File: config.mk
export PLATFORM = asap7
export DESIGN_NAME = kbd_ascii_queue
export DESIGN_NICKNAME = d
export VERILOG_FILES = /design/src/rtl/kbd_pkg.sv /design/src/rtl/scancode_to_ascii.sv /design/src/rtl/kbd_ascii_queue.sv
export SDC_FILE = /design/constraint.sdc
export NUM_CORES = 1
export LEC_CHECK = 0
export ABC_AREA = 1
export BUFFER_PORTS_ARGS = -buffer_cell BUFx2_ASAP7_75t_R
export CAP_MARGIN = 30
export CORE_UTILIZATION = 60
export CORNER = TC
export CTS_CLUSTER_SIZE = 28
export DETAILED_ROUTE_END_ITERATION = 8
export GPL_ROUTABILITY_DRIVEN = 0
export PLACE_DENSITY = 0.8
export SLEW_MARGIN = 0
export SYNTH_ARGS = -nofsm -noshare
export SYNTH_HDL_FRONTEND = slang
export SYNTH_SLANG_ARGS = --single-unit
File: constraint.sdc
# times in ps, capacitances in fF
create_clock -name Clk -period 495 [get_ports Clk]
set_input_delay 74.25 -clock Clk [delete_from_list [all_inputs] [get_ports Clk]]
set_output_delay 74.25 -clock Clk [all_outputs]
set_load 1 [all_outputs]
File: src/rtl/kbd_pkg.sv
// rtl/kbd_pkg.sv - Scancode/ASCII constants and modifier state shared by the keyboard queue.
package kbd_pkg;

    localparam logic [7:0] SC_LSHIFT = 8'h12;
    localparam logic [7:0] SC_RSHIFT = 8'h59;
    localparam logic [7:0] SC_CTRL   = 8'h14;
    localparam logic [7:0] SC_CAPS   = 8'h58;
    localparam logic [7:0] SC_ENTER  = 8'h5A;
    localparam logic [7:0] SC_BKSP   = 8'h66;
    localparam logic [7:0] SC_SPACE  = 8'h29;
    localparam logic [7:0] SC_ESC    = 8'h76;
    localparam logic [7:0] SC_TAB    = 8'h0D;

    localparam logic [7:0] ASC_NUL = 8'h00;
    localparam logic [7:0] ASC_BS  = 8'h08;
    localparam logic [7:0] ASC_TAB = 8'h09;
    localparam logic [7:0] ASC_CR  = 8'h0D;
    localparam logic [7:0] ASC_ESC = 8'h1B;
    localparam logic [7:0] ASC_SP  = 8'h20;

    typedef struct packed {
        logic shift_l;
        logic shift_r;
        logic ctrl;
        logic caps;
    } mod_state_t;

    function automatic logic is_modifier(input logic [7:0] code);
        return (code == SC_LSHIFT) || (code == SC_RSHIFT) ||
               (code == SC_CTRL)   || (code == SC_CAPS);
    endfunction

endpackage

File: src/rtl/scancode_to_ascii.sv
// rtl/scancode_to_ascii.sv - Combinational PS/2 set-2 scancode to ASCII translation.
module scancode_to_ascii
    import kbd_pkg::*;
(
    input  logic [7:0] keyCode,
    input  mod_state_t mods,
    output logic [7:0] ascii,
    output logic       valid
);

    logic [7:0] base;
    logic [7:0] shifted;
    logic       is_letter;
    logic       shift;

    assign shift = mods.shift_l | mods.shift_r;

    always_comb begin
        base      = ASC_NUL;
        shifted   = ASC_NUL;
        is_letter = 1'b0;
        case (keyCode)
            8'h1C: begin base = "a"; is_letter = 1'b1; end
            8'h32: begin base = "b"; is_letter = 1'b1; end
            8'h21: begin base = "c"; is_letter = 1'b1; end
            8'h23: begin base = "d"; is_letter = 1'b1; end
            8'h24: begin base = "e"; is_letter = 1'b1; end
            8'h2B: begin base = "f"; is_letter = 1'b1; end
            8'h34: begin base = "g"; is_letter = 1'b1; end
            8'h33: begin base = "h"; is_letter = 1'b1; end
            8'h43: begin base = "i"; is_letter = 1'b1; end
            8'h3B: begin base = "j"; is_letter = 1'b1; end
            8'h42: begin base = "k"; is_letter = 1'b1; end
            8'h4B: begin base = "l"; is_letter = 1'b1; end
            8'h3A: begin base = "m"; is_letter = 1'b1; end
            8'h31: begin base = "n"; is_letter = 1'b1; end
            8'h44: begin base = "o"; is_letter = 1'b1; end
            8'h4D: begin base = "p"; is_letter = 1'b1; end
            8'h15: begin base = "q"; is_letter = 1'b1; end
            8'h2D: begin base = "r"; is_letter = 1'b1; end
            8'h1B: begin base = "s"; is_letter = 1'b1; end
            8'h2C: begin base = "t"; is_letter = 1'b1; end
            8'h3C: begin base = "u"; is_letter = 1'b1; end
            8'h2A: begin base = "v"; is_letter = 1'b1; end
            8'h1D: begin base = "w"; is_letter = 1'b1; end
            8'h22: begin base = "x"; is_letter = 1'b1; end
            8'h35: begin base = "y"; is_letter = 1'b1; end
            8'h1A: begin base = "z"; is_letter = 1'b1; end
            8'h16: {base, shifted} = {"1", "!"};
            8'h1E: {base, shifted} = {"2", "@"};
            8'h26: {base, shifted} = {"3", "#"};
            8'h25: {base, shifted} = {"4", "$"};
            8'h2E: {base, shifted} = {"5", "%"};
            8'h36: {base, shifted} = {"6", "^"};
            8'h3D: {base, shifted} = {"7", "&"};
            8'h3E: {base, shifted} = {"8", "*"};
            8'h46: {base, shifted} = {"9", "("};
            8'h45: {base, shifted} = {"0", ")"};
            8'h0E: {base, shifted} = {8'h60, "~"};
            8'h4E: {base, shifted} = {"-", "_"};
            8'h55: {base, shifted} = {"=", "+"};
            8'h54: {base, shifted} = {"[", "{"};
            8'h5B: {base, shifted} = {"]", "}"};
            8'h5D: {base, shifted} = {"\\", "|"};
            8'h4C: {base, shifted} = {";", ":"};
            8'h52: {base, shifted} = {"'", "\""};
            8'h41: {base, shifted} = {",", "<"};
            8'h49: {base, shifted} = {".", ">"};
            8'h4A: {base, shifted} = {"/", "?"};
            SC_ENTER: {base, shifted} = {ASC_CR,  ASC_CR};
            SC_BKSP:  {base, shifted} = {ASC_BS,  ASC_BS};
            SC_SPACE: {base, shifted} = {ASC_SP,  ASC_SP};
            SC_ESC:   {base, shifted} = {ASC_ESC, ASC_ESC};
            SC_TAB:   {base, shifted} = {ASC_TAB, ASC_TAB};
            default: begin
                base    = ASC_NUL;
                shifted = ASC_NUL;
            end
        endcase
    end

    // Letters honour caps lock and ctrl; everything else only cares about shift.
    always_comb begin
        ascii = ASC_NUL;
        if (is_letter) begin
            if (mods.ctrl)
                ascii = base & 8'h1F;
            else if (shift ^ mods.caps)
                ascii = base & 8'hDF;
            else
                ascii = base;
        end else begin
            ascii = shift ? shifted : base;
        end
    end

    assign valid = (ascii != ASC_NUL);

endmodule

File: src/rtl/kbd_ascii_queue.sv
// rtl/kbd_ascii_queue.sv - Key events to ASCII FIFO with KBSR/KBDR view; KBD_IRQ_EN adds interrupt enable and irq.
module kbd_ascii_queue
    import kbd_pkg::*;
#(
    parameter int DEPTH = 8,
    parameter int CNT_W = $clog2(DEPTH) + 1
) (
    input  logic             Clk,
    input  logic             Reset,
    input  logic [7:0]       keyCode,
    input  logic             press,
    input  logic             kbdr_rd,
    input  logic             overflow_clr,
    output logic             kbsr_ready,
    output logic [7:0]       kbdr_data,
    output logic [CNT_W-1:0] count,
    output logic             overflow
`ifdef KBD_IRQ_EN
    ,
    input  logic             kbsr_ie_wr,
    input  logic             kbsr_ie_din,
    output logic             kbsr_ie,
    output logic             irq
`endif
);

    localparam int PTR_W = $clog2(DEPTH);

    logic [8:0]       prev_q;
    logic             key_event;
    mod_state_t       mods_q, mods_d;
    logic [7:0]       tr_ascii;
    logic             tr_valid;
    logic             enq;
    logic [7:0]       s1_char_q;
    logic             s1_valid_q;

    logic [7:0]       mem_q [DEPTH];
    logic [PTR_W-1:0] wr_ptr_q, rd_ptr_q;
    logic [CNT_W-1:0] count_q, count_d;
    logic             ovf_q, ovf_d;
    logic             empty, full, pop, push_ok, push_drop;

    assign key_event = ({press, keyCode} != prev_q);

    scancode_to_ascii u_xlate (
        .keyCode (keyCode),
        .mods    (mods_q),
        .ascii   (tr_ascii),
        .valid   (tr_valid)
    );

    assign enq = key_event & press & tr_valid & ~is_modifier(keyCode);

    always_comb begin
        mods_d = mods_q;
        if (key_event) begin
            case (keyCode)
                SC_LSHIFT: mods_d.shift_l = press;
                SC_RSHIFT: mods_d.shift_r = press;
                SC_CTRL:   mods_d.ctrl    = press;
                SC_CAPS:   if (press) mods_d.caps = ~mods_q.caps;
                default:   mods_d = mods_q;
            endcase
        end
    end

    always_ff @(posedge Clk or negedge Reset) begin
        if (!Reset) begin
            prev_q     <= 9'd0;
            mods_q     <= '0;
            s1_char_q  <= 8'h00;
            s1_valid_q <= 1'b0;
        end else begin
            prev_q     <= {press, keyCode};
            mods_q     <= mods_d;
            s1_char_q  <= tr_ascii;
            s1_valid_q <= enq;
        end
    end

    // A pop in the same cycle frees the slot, so a push into a full FIFO still lands.
    assign empty     = (count_q == '0);
    assign full      = (count_q == CNT_W'(DEPTH));
    assign pop       = kbdr_rd & ~empty;
    assign push_ok   = s1_valid_q & (~full | pop);
    assign push_drop = s1_valid_q & full & ~pop;

    always_comb begin
        count_d = count_q;
        if (push_ok & ~pop)
            count_d = count_q + CNT_W'(1);
        else if (pop & ~push_ok)
            count_d = count_q - CNT_W'(1);
        ovf_d = push_drop | (ovf_q & ~overflow_clr);
    end

    always_ff @(posedge Clk or negedge Reset) begin
        if (!Reset) begin
            wr_ptr_q <= '0;
            rd_ptr_q <= '0;
            count_q  <= '0;
            ovf_q    <= 1'b0;
        end else begin
            if (push_ok) wr_ptr_q <= wr_ptr_q + PTR_W'(1);
            if (pop)     rd_ptr_q <= rd_ptr_q + PTR_W'(1);
            count_q <= count_d;
            ovf_q   <= ovf_d;
        end
    end

    always_ff @(posedge Clk) begin
        if (push_ok) mem_q[wr_ptr_q] <= s1_char_q;
    end

    assign kbsr_ready = ~empty;
    assign kbdr_data  = empty ? 8'h00 : mem_q[rd_ptr_q];
    assign count      = count_q;
    assign overflow   = ovf_q;

`ifdef KBD_IRQ_EN
    logic ie_q, irq_q;

    always_ff @(posedge Clk or negedge Reset) begin
        if (!Reset) begin
            ie_q  <= 1'b0;
            irq_q <= 1'b0;
        end else begin
            if (kbsr_ie_wr) ie_q <= kbsr_ie_din;
            irq_q <= ~empty & ie_q;
        end
    end

    assign kbsr_ie = ie_q;
    assign irq     = irq_q;
`endif

endmodule

File: asap7_excerpts/config.mk
# From asap7/config.mk (excerpt)
# A value set with ?= is a default, which the design's own settings replace.
export DONT_USE_CELLS          = *x1p*_ASAP7* *xp*_ASAP7*
export DONT_USE_CELLS          += SDF* ICG*
export PLACE_DENSITY ?= 0.60
export MIN_ROUTING_LAYER       ?= M2
export MIN_CLK_ROUTING_LAYER   ?= M4
export MAX_ROUTING_LAYER       ?= M7
File: asap7_excerpts/tech.lef
# From asap7/lef/asap7_tech_1x_201209.lef (excerpt)
LAYER M1
  TYPE ROUTING ;
  DIRECTION VERTICAL ;
  PITCH 0.036 ;
  WIDTH 0.018 ;
END M1
LAYER M2
  TYPE ROUTING ;
  DIRECTION HORIZONTAL ;
  WIDTH 0.018 ;
  PITCH 0.045 0.036 ;
END M2
LAYER M3
  TYPE ROUTING ;
  DIRECTION VERTICAL ;
  PITCH 0.036 ;
  WIDTH 0.018 ;
END M3
LAYER M4
  TYPE ROUTING ;
  DIRECTION HORIZONTAL ;
  PITCH 0.048 ;
  WIDTH 0.024 ;
END M4
LAYER M5
  TYPE ROUTING ;
  DIRECTION VERTICAL ;
  PITCH 0.048 ;
  WIDTH 0.024 ;
END M5
LAYER M6
  TYPE ROUTING ;
  DIRECTION HORIZONTAL ;
  PITCH 0.064 ;
  WIDTH 0.032 ;
END M6
LAYER M7
  TYPE ROUTING ;
  DIRECTION VERTICAL ;
  PITCH 0.064 ;
  WIDTH 0.032 ;
  TYPE ROUTING ;
  DIRECTION VERTICAL ;
END M7
# From asap7/lef/asap7sc7p5t_28_R_1x_220121a.lef (excerpt)
SITE asap7sc7p5t
  CLASS CORE ;
  SIZE 0.054 BY 0.270 ;
END asap7sc7p5t
File: asap7_excerpts/setRC.tcl
# From asap7/setRC.tcl (excerpt)
# kohm/um and fF/um, for estimates until the routed wires are extracted.
set_layer_rc -layer M2 -resistance 4.62311E-02 -capacitance 1.84542E-01
set_layer_rc -layer M3 -resistance 3.63251E-02 -capacitance 1.53955E-01
set_layer_rc -layer M4 -resistance 2.03083E-02 -capacitance 1.89434E-01
set_layer_rc -layer M5 -resistance 1.93005E-02 -capacitance 1.71593E-01
set_layer_rc -layer M6 -resistance 1.18619E-02 -capacitance 1.76146E-01
set_layer_rc -layer M7 -resistance 1.25311E-02 -capacitance 1.47030E-01
set_wire_rc -signal -resistance 3.23151E-02 -capacitance 1.73323E-01
set_wire_rc -clock -resistance 5.13971E-02 -capacitance 1.44549E-01
File: asap7_excerpts/cells.lib
/* Excerpt of the cell library that the flow read, with its values unchanged. It holds, for a
   selection of cell families, the type with the most total area after synthesis of run 1. Some
   cells of the worst setup path after layout of run 1 are included. Delay tables are given for some
   arcs of that path, cut to the rows and columns near its slews and loads. Of an arc's conditions,
   only those that set its delay on the path are kept. The other tables are samples, cut to their
   first index points. Units and nominal conditions, the same in each file, are given once.
   Everything else is left out. */
/* asap7/lib/NLDM/asap7sc7p5t_AO_RVT_TT_nldm_211120.lib.gz */
library (asap7sc7p5t_AO_RVT_TT_nldm_211120) {
  delay_model : table_lookup;
  capacitive_load_unit (1,ff);
  leakage_power_unit : "1pW";
  time_unit : "1ps";
  voltage_unit : "1V";
  nom_temperature : 25;
  nom_voltage : 0.7;
  operating_conditions (PVT_0P7V_25C) {
    process : 1;
    temperature : 25;
    voltage : 0.7;
  }
  lu_table_template (delay_template_7x7_x1) {
    variable_1 : input_net_transition;
    variable_2 : total_output_net_capacitance;
  }
  power_lut_template (power_template_7x7_x1) {
    variable_1 : input_transition_time;
    variable_2 : total_output_net_capacitance;
  }
  cell (AO21x1_ASAP7_75t_R) {
    area : 0.08748;
    leakage_power () {
      value : 121.333;
    }
    pin (Y) {
      direction : output;
      function : "(A1 * A2) + (B)";
      max_capacitance : 46.08;
      internal_power () {
        related_pin : "B";
        when : "(!A1 * !A2)";
        rise_power (power_template_7x7_x1) {
          index_1 ("5, 10");
          index_2 ("0.72, 1.44");
          values ( \
            "0.101072, 0.105126", \
            "0.096912, 0.100737" \
          );
        }
      }
    }
    pin (A1) {
      direction : input;
      capacitance : 0.556025;
    }
    pin (A2) {
      direction : input;
      capacitance : 0.57002;
    }
    pin (B) {
      direction : input;
      capacitance : 0.570737;
    }
  }
  cell (AOI221x1_ASAP7_75t_R) {
    area : 0.20412;
    pin (Y) {
      direction : output;
      function : "(!A1 * !B1 * !C) + (!A1 * !B2 * !C) + (!A2 * !B1 * !C) + (!A2 * !B2 * !C)";
      max_capacitance : 46.08;
      timing () {
        related_pin : "A2";
        timing_sense : negative_unate;
        timing_type : combinational;
        when : "(A1 * !B1 * !B2 * !C)";
        cell_fall (delay_template_7x7_x1) {
          index_1 ("10, 20");
          index_2 ("0.72, 1.44");
          values ( \
            "16.6583, 21.0322", \
            "18.9935, 23.3884" \
          );
        }
      }
    }
    pin (A1) {
      direction : input;
      capacitance : 0.882277;
    }
    pin (A2) {
      direction : input;
      capacitance : 0.835462;
    }
    pin (B1) {
      direction : input;
      capacitance : 0.88196;
    }
    pin (B2) {
      direction : input;
      capacitance : 0.841105;
    }
    pin (C) {
      direction : input;
      capacitance : 0.869254;
    }
  }
}
/* asap7/lib/NLDM/asap7sc7p5t_INVBUF_RVT_TT_nldm_220122.lib.gz */
library (asap7sc7p5t_INVBUF_RVT_TT_nldm_211120) {
  lu_table_template (delay_template_7x7_x1) {
    variable_1 : input_net_transition;
    variable_2 : total_output_net_capacitance;
  }
  cell (BUFx2_ASAP7_75t_R) {
    area : 0.0729;
    pin (Y) {
      direction : output;
      function : "A";
      max_capacitance : 92.16;
      timing () {
        related_pin : "A";
        timing_sense : positive_unate;
        timing_type : combinational;
        cell_fall (delay_template_7x7_x1) {
          index_1 ("20, 40");
          index_2 ("1.44, 2.88, 5.76");
          values ( \
            "23.8343, 26.8191, 32.0155", \
            "30.2713, 33.4216, 38.7057" \
          );
        }
      }
    }
    pin (A) {
      direction : input;
      capacitance : 0.534279;
    }
  }
}
/* asap7/lib/NLDM/asap7sc7p5t_OA_RVT_TT_nldm_211120.lib.gz */
library (asap7sc7p5t_OA_RVT_TT_nldm_211120) {
  lu_table_template (delay_template_7x7_x1) {
    variable_1 : input_net_transition;
    variable_2 : total_output_net_capacitance;
  }
  cell (OA21x2_ASAP7_75t_R) {
    area : 0.10206;
    pin (Y) {
      direction : output;
      function : "(A1 * B) + (A2 * B)";
      max_capacitance : 92.16;
      timing () {
        related_pin : "B";
        timing_sense : positive_unate;
        timing_type : combinational;
        when : "(A1 * !A2)";
        cell_rise (delay_template_7x7_x1) {
          index_1 ("10, 20, 40");
          index_2 ("1.44, 2.88");
          values ( \
            "22.9436, 26.6196", \
            "25.2324, 28.9025", \
            "29.2952, 33.0099" \
          );
        }
      }
    }
    pin (A1) {
      direction : input;
      capacitance : 0.554684;
    }
    pin (A2) {
      direction : input;
      capacitance : 0.584891;
    }
    pin (B) {
      direction : input;
      capacitance : 0.572654;
    }
  }
}
/* asap7/lib/NLDM/asap7sc7p5t_SEQ_RVT_TT_nldm_220123.lib */
library (asap7sc7p5t_SEQ_RVT_TT_nldm_220123) {
  lu_table_template (delay_template_7x7) {
    variable_1 : input_net_transition;
    variable_2 : total_output_net_capacitance;
  }
  power_lut_template (passive_power_template_7x1) {
    variable_1 : input_transition_time;
  }
  cell (DFFASRHQNx1_ASAP7_75t_R) {
    area : 0.37908;
    pin (QN) {
      direction : output;
      function : "IQN";
      max_capacitance : 46.08;
      timing () {
        related_pin : "CLK";
        timing_sense : non_unate;
        timing_type : rising_edge;
        cell_rise (delay_template_7x7) {
          index_1 ("10, 20, 40, 80");
          index_2 ("1.44, 2.88");
          values ( \
            "58.1956, 66.7304", \
            "61.5683, 70.0939", \
            "67.1315, 75.668", \
            "75.034, 83.5705" \
          );
        }
      }
    }
    pin (CLK) {
      direction : input;
      capacitance : 0.462899;
    }
    pin (D) {
      direction : input;
      capacitance : 0.561679;
    }
    pin (RESETN) {
      direction : input;
      capacitance : 0.73979;
    }
    pin (SETN) {
      direction : input;
      capacitance : 1.07945;
    }
    ff (IQN,IQNN) {
      clear : "!SETN";
      clocked_on : "CLK";
      next_state : "!D";
      preset : "!RESETN";
    }
  }
  cell (DFFHQNx1_ASAP7_75t_R) {
    area : 0.2916;
    leakage_power () {
      value : 229.737;
    }
    pin (QN) {
      direction : output;
      function : "IQN";
      max_capacitance : 46.08;
    }
    pin (CLK) {
      direction : input;
      capacitance : 0.474736;
      internal_power () {
        when : "(!D * !QN)";
        fall_power (passive_power_template_7x1) {
          index_1 ("5, 10");
          values ( \
            "0.573837, 0.570405" \
          );
        }
      }
    }
    pin (D) {
      direction : input;
      capacitance : 0.558822;
    }
    ff (IQN,IQNN) {
      clocked_on : "CLK";
      next_state : "!D";
    }
  }
}
/* asap7/lib/NLDM/asap7sc7p5t_SIMPLE_RVT_TT_nldm_211120.lib.gz */
library (asap7sc7p5t_SIMPLE_RVT_TT_nldm_211120) {
  lu_table_template (delay_template_7x7_x1) {
    variable_1 : input_net_transition;
    variable_2 : total_output_net_capacitance;
  }
  cell (NAND2x1_ASAP7_75t_R) {
    area : 0.08748;
    leakage_power () {
      value : 91.2355;
    }
    pin (Y) {
      direction : output;
      function : "(!A) + (!B)";
      max_capacitance : 46.08;
      timing () {
        related_pin : "B";
        timing_sense : negative_unate;
        timing_type : combinational;
        cell_rise (delay_template_7x7_x1) {
          index_1 ("80, 160");
          index_2 ("2.88, 5.76, 11.52");
          values ( \
            "40.686, 55.8825, 79.3889", \
            "56.0224, 77.1194, 108.249" \
          );
        }
      }
    }
    pin (A) {
      direction : input;
      capacitance : 0.990183;
    }
    pin (B) {
      direction : input;
      capacitance : 0.990331;
    }
  }
  cell (NOR2x1_ASAP7_75t_R) {
    area : 0.08748;
    leakage_power () {
      value : 82.0628;
    }
    pin (Y) {
      direction : output;
      function : "(!A * !B)";
      max_capacitance : 46.08;
    }
    pin (A) {
      direction : input;
      capacitance : 1.00136;
    }
    pin (B) {
      direction : input;
      capacitance : 1.01718;
    }
  }
}
# Use of the excerpt's cells after synthesis of run 1
# cell n total_area_um2
set synth_cell_usage {}
lappend synth_cell_usage {DFFHQNx1 56 16.330}
lappend synth_cell_usage {DFFASRHQNx1 32 12.131}
lappend synth_cell_usage {AO21x1 97 8.486}
lappend synth_cell_usage {NAND2x1 83 7.261}
lappend synth_cell_usage {NOR2x1 79 6.911}
lappend synth_cell_usage {OA21x2 34 3.470}
lappend synth_cell_usage {BUFx2 22 1.604}
lappend synth_cell_usage {AOI221x1 7 1.429}
lappend synth_cell_usage {{other types (30)} 288 33.140}
lappend synth_cell_usage {total 698 90.760}

# Worst setup path after layout of run 1, arc by arc
# Extracted parasitics: loads include the wires, and delays are computed at the effective capacitance, not at the whole load.
dict set report layout_path_start {
  path_type {register to output}
  launch_clock_arrival_ps 65.0
}
# cell pins edges input_wire_delay_ps input_transition_ps output_load_fF cell_delay_ps out_arrival_ps
set layout_path_arcs {}
lappend layout_path_arcs {DFFASRHQNx1 {CLK -> QN} {rise -> rise} 0.0 26.6 2.50 69.6 134.7}
lappend layout_path_arcs {INVx1 {A -> Y} {rise -> fall} 0.1 36.3 12.24 52.7 187.5}
lappend layout_path_arcs {NAND2x1 {B -> Y} {fall -> rise} 2.9 93.1 10.53 79.1 269.5}
lappend layout_path_arcs {OA21x2 {A1 -> Y} {rise -> rise} 0.9 112.5 0.63 41.1 311.6}
lappend layout_path_arcs {OA21x2 {B -> Y} {rise -> rise} 0.0 11.8 0.98 22.2 333.8}
lappend layout_path_arcs {AOI221x1 {A2 -> Y} {rise -> fall} 0.1 12.6 0.99 18.9 352.7}
lappend layout_path_arcs {BUFx2 {A -> Y} {fall -> fall} 0.1 36.3 1.10 28.3 381.2}
dict set report layout_path_end {
  arrival_ps 381.3
  required_ps 420.8
  slack_ps 39.4
}

==> results of run 1 <==
[cell families (layout without fill, tap and decap cells)]
logic type,after synthesis,after routing
and+or+nand+nor,281,281
AOI/OAI and AO/OA,220,220
DFF,88,88
buffers and inverters,87,95
xor gates and xnor gates,18,18
adders and majority gates,2,2
other,2,33
[flip-flops by register name, summed over array words and instances (netlist names)]
register	cells
wr_ptr_q	3
count	4
prev_q	9
s1_char_q	7
overflow	1
rd_ptr_q	3
mem_q	56
mods_q	4
s1_valid_q	1
[worst max-delay path, cell delays in order (launching register included)]
cell and delay (ps):
DFFASRHQNx1 70, INVx1 53, NAND2x1 79, OA21x2 41
OA21x2 22, AOI221x1 19, BUFx2 28
[final cells by class]
class | instances | area share (%)
sequential | 88 | 29.82
inverter | 52 | 2.796
clock buffer | 11 | 1.635
timing repair buffer | 27 | 2.093
clock inverter | 5 | 0.3514
multi-input combinational | 521 | 59.04
tie | 33 | 1.513
tap | 90 | 2.750
[report_power, final]
part	total (uW)	switching [uW]	internal (uW)
Clock	138	72.6	64.9
Combinational	440	228	212
Sequential	412	70.2	342
Total	990	371	619
[metrics by stage]
| stage | power, uW | hold slack, ps | worst slack, ps | std cells |
|---|---|---|---|---|
| 4_1_cts | 986.8 | 10.93 | 41.72 | 827 |
| 3_5_place_dp | 856.3 | 59.13 | 86.49 | 811 |
| 3_3_place_gp | 845.9 | 58.75 | 102.2 | 811 |
| 5_1_grt | 1018 | 8.550 | 25.02 | 827 |
| 2_1_floorplan | 787.6 | 53.09 | 123.6 | 729 |
| 6_report | 989.5 | 12.91 | 39.42 | 827 |
[worst paths after layout]
| kind | slack [ps] | end | cells past startpoint |
|---|---|---|---|
| max in group asynchronous | 430 | prev_q[0] | 1 |
| setup reg to reg | 80 | count[3] | 9 |
| hold reg to reg | 58 | overflow | 1 |
| hold / removal | 13 | prev_q[8] | 1 |
| setup / recovery | 39 | kbdr_data[1] | 6 |
| min in group asynchronous | 27 | rd_ptr_q[0] | 1 |
[layout by cell type (no fill, tap or decap), types with 14 or more instances in the layout]
cell	instances
TIEHIx1	32
AND4x1	15
INVx1	40
DFFASRHQNx1	32
NAND3x1	14
NAND2x1	83
NOR2x1	79
XOR2x2	17
DFFHQNx1	56
NAND2x2	27
AO21x1	97
OAI21x1	58
OA21x2	34
BUFx2	25
NOR2x2	23
[layer usage]
metal,wire [um],global-route usage (%)
M7,0,0
M3,904,21.94
M2,688,26.63
M5,17,1.654
M4,205,2.906
M6,2,0
==> reports/qor.yml, run 1 <==
wl_um: 1819
io_buffer_count: 25
grt_max_degree: 33
dieArea_sq_um: 204.5
cts_tree: "built"
fin_util_pct: 64.07
ant_nets: 0
synthSimpleGateAreaFrac_pct: 32.88
crit_path_max_fanout: 16
io_pins: 27
cts_root_buf: "BUFx4"
syn_inst: 698
dr.pass1.iters: 4
synth_area_leaders: "DFFHQNx1 18%, DFFASRHQNx1 13%, AO21x1 9.3%, NAND2x1 8.0%, NOR2x1 7.6%"
via_count: 6163
synth_xor_area_share_pct: 3.181
regArea_sq_um: 28.46
finalHoldViolations: 0
power.density_nw_per_um2: 10370
ctsHoldBuffers: 0
max-clock-path-buffers: 2
hp-class: "in -> reg"
worstReg2RegStart: "count[1]"
start_util_pct: 60.94
worstPathRequired_ps: 421
multi_input_area_sq_um: 56.34
drc: 0
tns_ps: 0
area_growth_syn_to_layout_pct: 5.141
drive_gt1_share_pct: 23.47
final_cell_area_sq_um: 95.43
n_antenna_cell: 0
first_global_vias: 5693
worstSetupPathType: "reg -> out"
clkLatencyLatePin_ps: 65
place_area_sq_um: 93.53
leakagePower_uw: 0.07328
end_kind: "output port"
start_kind: "register"
period_minus_slack_ps: 455.6
ys_seq_area_share_pct: 31.36
post-route-period-util_pct: 92.04
rows: 45
synth_most_common_cell: "AO21x1"
synth_top_area_share_pct: 17.99
startpoint: "rd_ptr_q[1]"
yosys.area.top_type: "DFFHQNx1"
finalSetupViolCount: 0
post-cts-setup-buffers: 0
grt_pass1_wl_um: 2915
fmax_mhz: 2195
slew_headroom_pct: 52.98
ys_async_sr_fraction_pct: 36.36
path_clk_slew_ps: 27
drt_iter0_drc: 108
synthFlopType: "DFFHQNx1"
via_per_inst: 7.452
core_area_sq_um: 148.9
yosys-top-cells-count: "97 x AO21x1, 83 x NAND2x1, 79 x NOR2x1, 58 x OAI21x1, 56 x DFFHQNx1"
postSynthAreaPerCell_sq_um: 0.1300
slew_violations: 0
synth_warnings: 1
cts_inserted_buffers: 9
status: "completed"
cts_resized: 0
synthAdderAreaFrac_pct: 0.4498
synth_area_sq_um: 90.76
grt_util_all_layers_pct: 10.97
synth_compound_area_share_pct: 25.56
die_h_um: 14.30
ys_ff_latch: 88
fin_worst_skew_ps: 4.166
grt_setup_unrepaired: "no"
worstPathArrival_ps: 381
worst_pin_slew_ps: 150.5
final_nets: 747
htree_levels: 3
fillCellCount: 814
ys_types: 38
synth_comb_area_leader: "simple AND/OR/NAND/NOR gates"
vdd_ir_drop_max_mv: 3.923
cts_sinks: 88
dieWidth_um: 14.30
globalRoute.totalOverflow: 0
maxCapViolations: 0
holdCritStartpoint: "press"
place_hpwl_um: 1433
wire_per_inst_um: 2.200
Note: power is estimated with default switching activity, not from simulation.
==> run 2: changes to the inputs <==
Settings changed: BUFFER_PORTS_ARGS -buffer_cell BUFx2_ASAP7_75t_R to -buffer_cell BUFx4_ASAP7_75t_R, RECOVER_POWER set to 25.
==> run 2 against run 1 <==
Compared with the run above: flip-flop and latch count unchanged; wire length decreased by 4.2%; setup slack got worse by 8.1 ps; clock-buffer cell count increased by 2; combinational power increased by 1%; critical path type unchanged; highest routed layer is now M5.
==> reports/qor.yml, run 2 (synthesized netlist as in run 1, its figures left out) <==
drive_gt1_share_pct: 23.37  # -0.10 points
r2r_slack_ps: 95  # +16 ps
worstReg2RegStart: "count[2]"
worstSetupPathType: "reg -> out"
dr.pass1.iters: 4  # unchanged
io_pins: 27  # unchanged
drt_iter0_drc: 135  # +25%
n_antenna_cell: 0  # unchanged
whs_ps: 18.19  # +5.277 ps
io_buffer_count: 25  # unchanged
final_nets: 746  # -0.13%
worstPathArrival_ps: 389  # +8 ps
worstRegToRegCells: 9  # unchanged
grt_pass1_wl_um: 2842  # -2.5%
start_kind: "register"
cts_sinks: 88  # unchanged
post-cts-setup-buffers: 0  # unchanged
top_register: "mem_q"
rows: 45  # unchanged
finalSetupViolCount: 0  # unchanged
place_area_sq_um: 94.17  # +0.69%
fmax_mhz: 2157  # -1.7%
end_kind: "output port"
die_h_um: 14.30  # unchanged
dieArea_sq_um: 204.5  # unchanged
final_common_cell: "AO21x1"
slew_violations: 0  # unchanged
status: "completed"
via_per_inst: 7.447  # about the same
whs_path_depth: 1  # unchanged
core_area_sq_um: 148.9  # unchanged
globalRoute.totalOverflow: 0  # unchanged
cts_inserted_buffers: 9  # unchanged
via_count: 6151  # -0.19%
vdd_ir_drop_max_mv: 3.508  # -11%
cts_tree: "built"
final_cell_mix: "97 x AO21x1, 83 x NAND2x1, 79 x NOR2x1"
wire_per_inst_um: 2.109  # -4.1%
fin_worst_skew_ps: 4.336  # +0.1703 ps
power_uw: 982.3  # -0.73%
path_clk_slew_ps: 25  # about the same
hp-class: "in -> reg"
grt_util_all_layers_pct: 10.71  # -0.26 points
largest_reg_flops: 56  # unchanged
slew_headroom_pct: 53.56  # +0.58 points
max-clock-path-buffers: 2  # unchanged
first_global_vias: 5651  # -0.74%
final_cell_area_sq_um: 95.76  # +0.35%
dieWidth_um: 14.30  # unchanged
grt_setup_unrepaired: "no"
r2r-end: "count[3]"
crit_path_max_fanout: 17  # +1
fin_util_pct: 64.30  # +0.23 points
hold_end: "prev_q[8]"
start_util_pct: 60.94  # unchanged
worst_pin_slew_ps: 148.6  # -1.843 ps
leakagePower_uw: 0.07399  # +0.97%
tns_ps: 0  # unchanged
holdCritStartpoint: "press"
ctsHoldBuffers: 0  # unchanged
worstPathRequired_ps: 421  # about the same
ant_nets: 0  # unchanged
cts_root_buf: "BUFx4"
clkLatencyLatePin_ps: 65  # about the same
place_hpwl_um: 1398  # -2.4%
wl_um: 1742  # -4.2%
post-route-period-util_pct: 93.67  # +1.6 points
period_minus_slack_ps: 463.7  # +8.112 ps
top_regs: "mem_q x56, prev_q x9, s1_char_q x7"
grt_max_degree: 33  # unchanged
cts_resized: 0  # unchanged
maxCapViolations: 0  # unchanged
drc: 0  # unchanged
finalHoldViolations: 0  # unchanged
area_growth_syn_to_layout_pct: 5.511
htree_levels: 3  # unchanged
power.density_nw_per_um2: 10260  # -1.1%
[run 2: cell types whose count changed in the layout (fill, tap and decap cells not counted), sizes merged]
cell / change
INV: -2
BUF: +1
[run 2: stage by stage]
step,instances,setup WS [ps]
after floorplan,729,123.6
after global placement,810,103.9
after detailed placement,810,96.57
after CTS,826,32.84
after global routing,826,12.89
final,826,31.31
[run 2: critical path, stage by stage (launching register included)]
cell         delay [ps]
DFFASRHQNx1         112
INVx1                30
NAND2x1              61
OA21x2               42
OA21x2               22
AOI221x1             17
BUFx4                34
[run 2: final cells by class]
cell class / instances / area (sq um)
fillers: 771 / 53.17
well taps: 90 / 2.624
flip-flops and latches: 88 / 28.46
multi-input cells: 521 / 56.34
clock buffers: 13 / 1.429
inverters: 52 / 2.668
repair buffers: 26 / 2.610
clock inverters: 3 / 0.1895
tie cells: 33 / 1.443
[run 2: how the worst max path moves through the flow]
stage | end | startpoint
4_1_cts | kbdr_data[4] | rd_ptr_q[0]
3_5_place_dp | count[3] | count[2]
6_report | kbdr_data[1] | rd_ptr_q[0]
2_1_floorplan | count[3] | count[0]
3_3_place_gp | count[3] | count[1]
5_1_grt | kbdr_data[1] | rd_ptr_q[0]
[run 2: layer usage]
layer	global-route usage, %	wire length, um	vias to the layer above
M1	-	-	2358
M2	26.19	662	3391
M3	21.07	864	381
M4	3.174	195	21
M5	1.534	19	0
M6	0	0	0
M7	0	0	-
[run 2: report_power, final]
part           switching (uW)  total (uW)  leakage [uW]  internal, uW
registers                72.7         414        0.0183           342
clock network            69.0         121       0.00190          52.5
logic                     219         446        0.0538           227
==> run 3: changes to the inputs <==
Settings changed: CELL_PAD_IN_SITES_DETAIL_PLACEMENT set to 0, CELL_PAD_IN_SITES_GLOBAL_PLACEMENT set to 1, CORE_UTILIZATION 60 to 50, PLACE_DENSITY 0.8 to unset, PLACE_DENSITY_LB_ADDON set to 0.1.
==> run 3 against run 2 <==
Compared with the run above: critical path depth is the same; global-route usage shrank 1.1 points; sequential share of layout area is 0.28 points lower; design area increased by 0.94%; wire length is 7.2% higher; clock skew up 1.6 ps; register-to-register slack worse by 6 ps; power increased by 2.8%; utilization shrank 10 points.
==> reports/qor.yml, run 3 (synthesized netlist as in run 1, its figures left out) <==
cts_root_buf: "BUFx4"
vdd_ir_drop_max_mv: 2.690  # -23%
drive_gt1_share_pct: 23.51  # +0.14 points
leakagePower_uw: 0.07480  # +1.1%
regArea_sq_um: 28.46  # unchanged
dieWidth_um: 15.47  # +8.2%
period_minus_slack_ps: 462.9  # -0.8379 ps
drc: 0  # unchanged
ant_nets: 0  # unchanged
layout_setup_ws_ps: 32.15  # +0.8379 ps
largest_reg_flops: 56  # unchanged
wire_per_inst_um: 2.240  # +6.2%
rows: 49  # +8.9%
grt_pass1_wl_um: 2966  # +4.4%
slew_headroom_pct: 53.85  # +0.30 points
cts_resized: 0  # unchanged
via_count: 5969  # -3.0%
first_global_vias: 5611  # -0.71%
start_kind: "register"
power.density_nw_per_um2: 10450  # +1.8%
drt_iter0_drc: 165  # +22%
grt_setup_unrepaired: "no"
fin_util_pct: 54.34  # -10 points
top_register: "mem_q"
maxCapViolations: 0  # unchanged
start_util_pct: 51.02  # -9.9 points
worstReg2RegStart: "count[1]"
grt_util_all_layers_pct: 9.644  # -1.1 points
worst_pin_slew_ps: 147.7  # -0.9510 ps
multi_input_area_sq_um: 56.34  # unchanged
max-clock-path-buffers: 2  # unchanged
path_clk_slew_ps: 29  # +4 ps
holdCritStartpoint: "press"
post-cts-setup-buffers: 0  # unchanged
fmax_mhz: 2161  # +0.18%
n_antenna_cell: 0  # unchanged
worstSetupPathType: "reg -> out"
via_per_inst: 7.157  # -3.9%
crit_path_max_fanout: 16  # -1
whs_ps: 15.68  # -2.509 ps
hp-class: "in -> reg"
top_regs: "mem_q x56, prev_q x9, s1_char_q x7"
r2r-end: "count[3]"
htree_levels: 3  # unchanged
area_growth_syn_to_layout_pct: 6.507
worstPathArrival_ps: 389  # about the same
grt_max_degree: 33  # unchanged
fillCellCount: 935  # +21%
worstRegToRegCells: 9  # unchanged
ctsHoldBuffers: 0  # unchanged
dp_slack_ps: 93.79  # -2.778 ps
wl_um: 1868  # +7.2%
dieArea_sq_um: 239.4  # +17%
place_hpwl_um: 1503  # +7.5%
io_pins: 27  # unchanged
cts_inserted_buffers: 9  # unchanged
finalHoldViolations: 0  # unchanged
hold_end: "prev_q[8]"
core_area_sq_um: 177.9  # +19%
final_common_cell: "AO21x1"
fin_worst_skew_ps: 5.979  # +1.642 ps
status: "completed"
finalSetupViolCount: 0  # unchanged
slew_violations: 0  # unchanged
worstPathRequired_ps: 421  # about the same
end_kind: "output port"
tns_ps: 0  # unchanged
post-route-period-util_pct: 93.51  # -0.17 points
dr.pass1.iters: 4  # unchanged
globalRoute.totalOverflow: 0  # unchanged
final_nets: 746  # unchanged
die_h_um: 15.47  # +8.2%
r2r_slack_ps: 89  # -6 ps
cts_tree: "built"
power_uw: 1010  # +2.8%
clkLatencyLatePin_ps: 67  # +2 ps
final_cell_mix: "97 x AO21x1, 83 x NAND2x1, 79 x NOR2x1"
whs_path_depth: 1  # unchanged
io_buffer_count: 25  # unchanged
cts_sinks: 88  # unchanged
[run 3: power by group]
group	total, uW	switching, uW	internal [uW]
registers	417	75.6	341
logic	446	219	227
clock network	147	80.3	66.5
total	1010	375	635
[run 3: worst max path at each step]
stage / from / endpoint / slack [ps] / depth (start not counted)
6_report: rd_ptr_q[1] / kbdr_data[1] / 32 / 6
5_1_grt: rd_ptr_q[1] / kbdr_data[4] / 15 / 6
4_1_cts: rd_ptr_q[1] / kbdr_data[1] / 34 / 6
3_5_place_dp: count[1] / count[3] / 94 / 9
3_3_place_gp: count[1] / count[3] / 100 / 9
2_1_floorplan: count[0] / count[3] / 124 / 10
[run 3: per-stage QoR]
stage,cells,instance area (sq um)
4_1_cts,834,96.69
2_1_floorplan,729,92.12
6_report,834,96.67
3_3_place_gp,818,94.41
3_5_place_dp,818,94.41
5_1_grt,834,96.67
[run 3: cell type report]
cell class | instances | area share [%]
clock buffer | 11 | 1.584
clock inverter | 5 | 0.7843
inverter | 52 | 2.760
multi-input combinational | 521 | 58.28
sequential | 88 | 29.44
tap | 98 | 2.956
tie | 33 | 1.493
timing repair buffer | 26 | 2.700
[run 3: layer usage]
metal	routed length, um	vias up	GRT usage (%)
M4	93	44	1.695
M1	-	2358	-
M2	694	3332	20.75
M6	0	0	0
M7	0	-	0
M3	1032	235	21.72
M5	47	0	2.152
[run 3: worst max-delay path: stages (launching register included)]
cell and delay, ps:
DFFASRHQNx1 73, INVx1 54, NAND2x1 78, OA21x2 41, OA21x2 22, AOI221x1 17
BUFx4 34
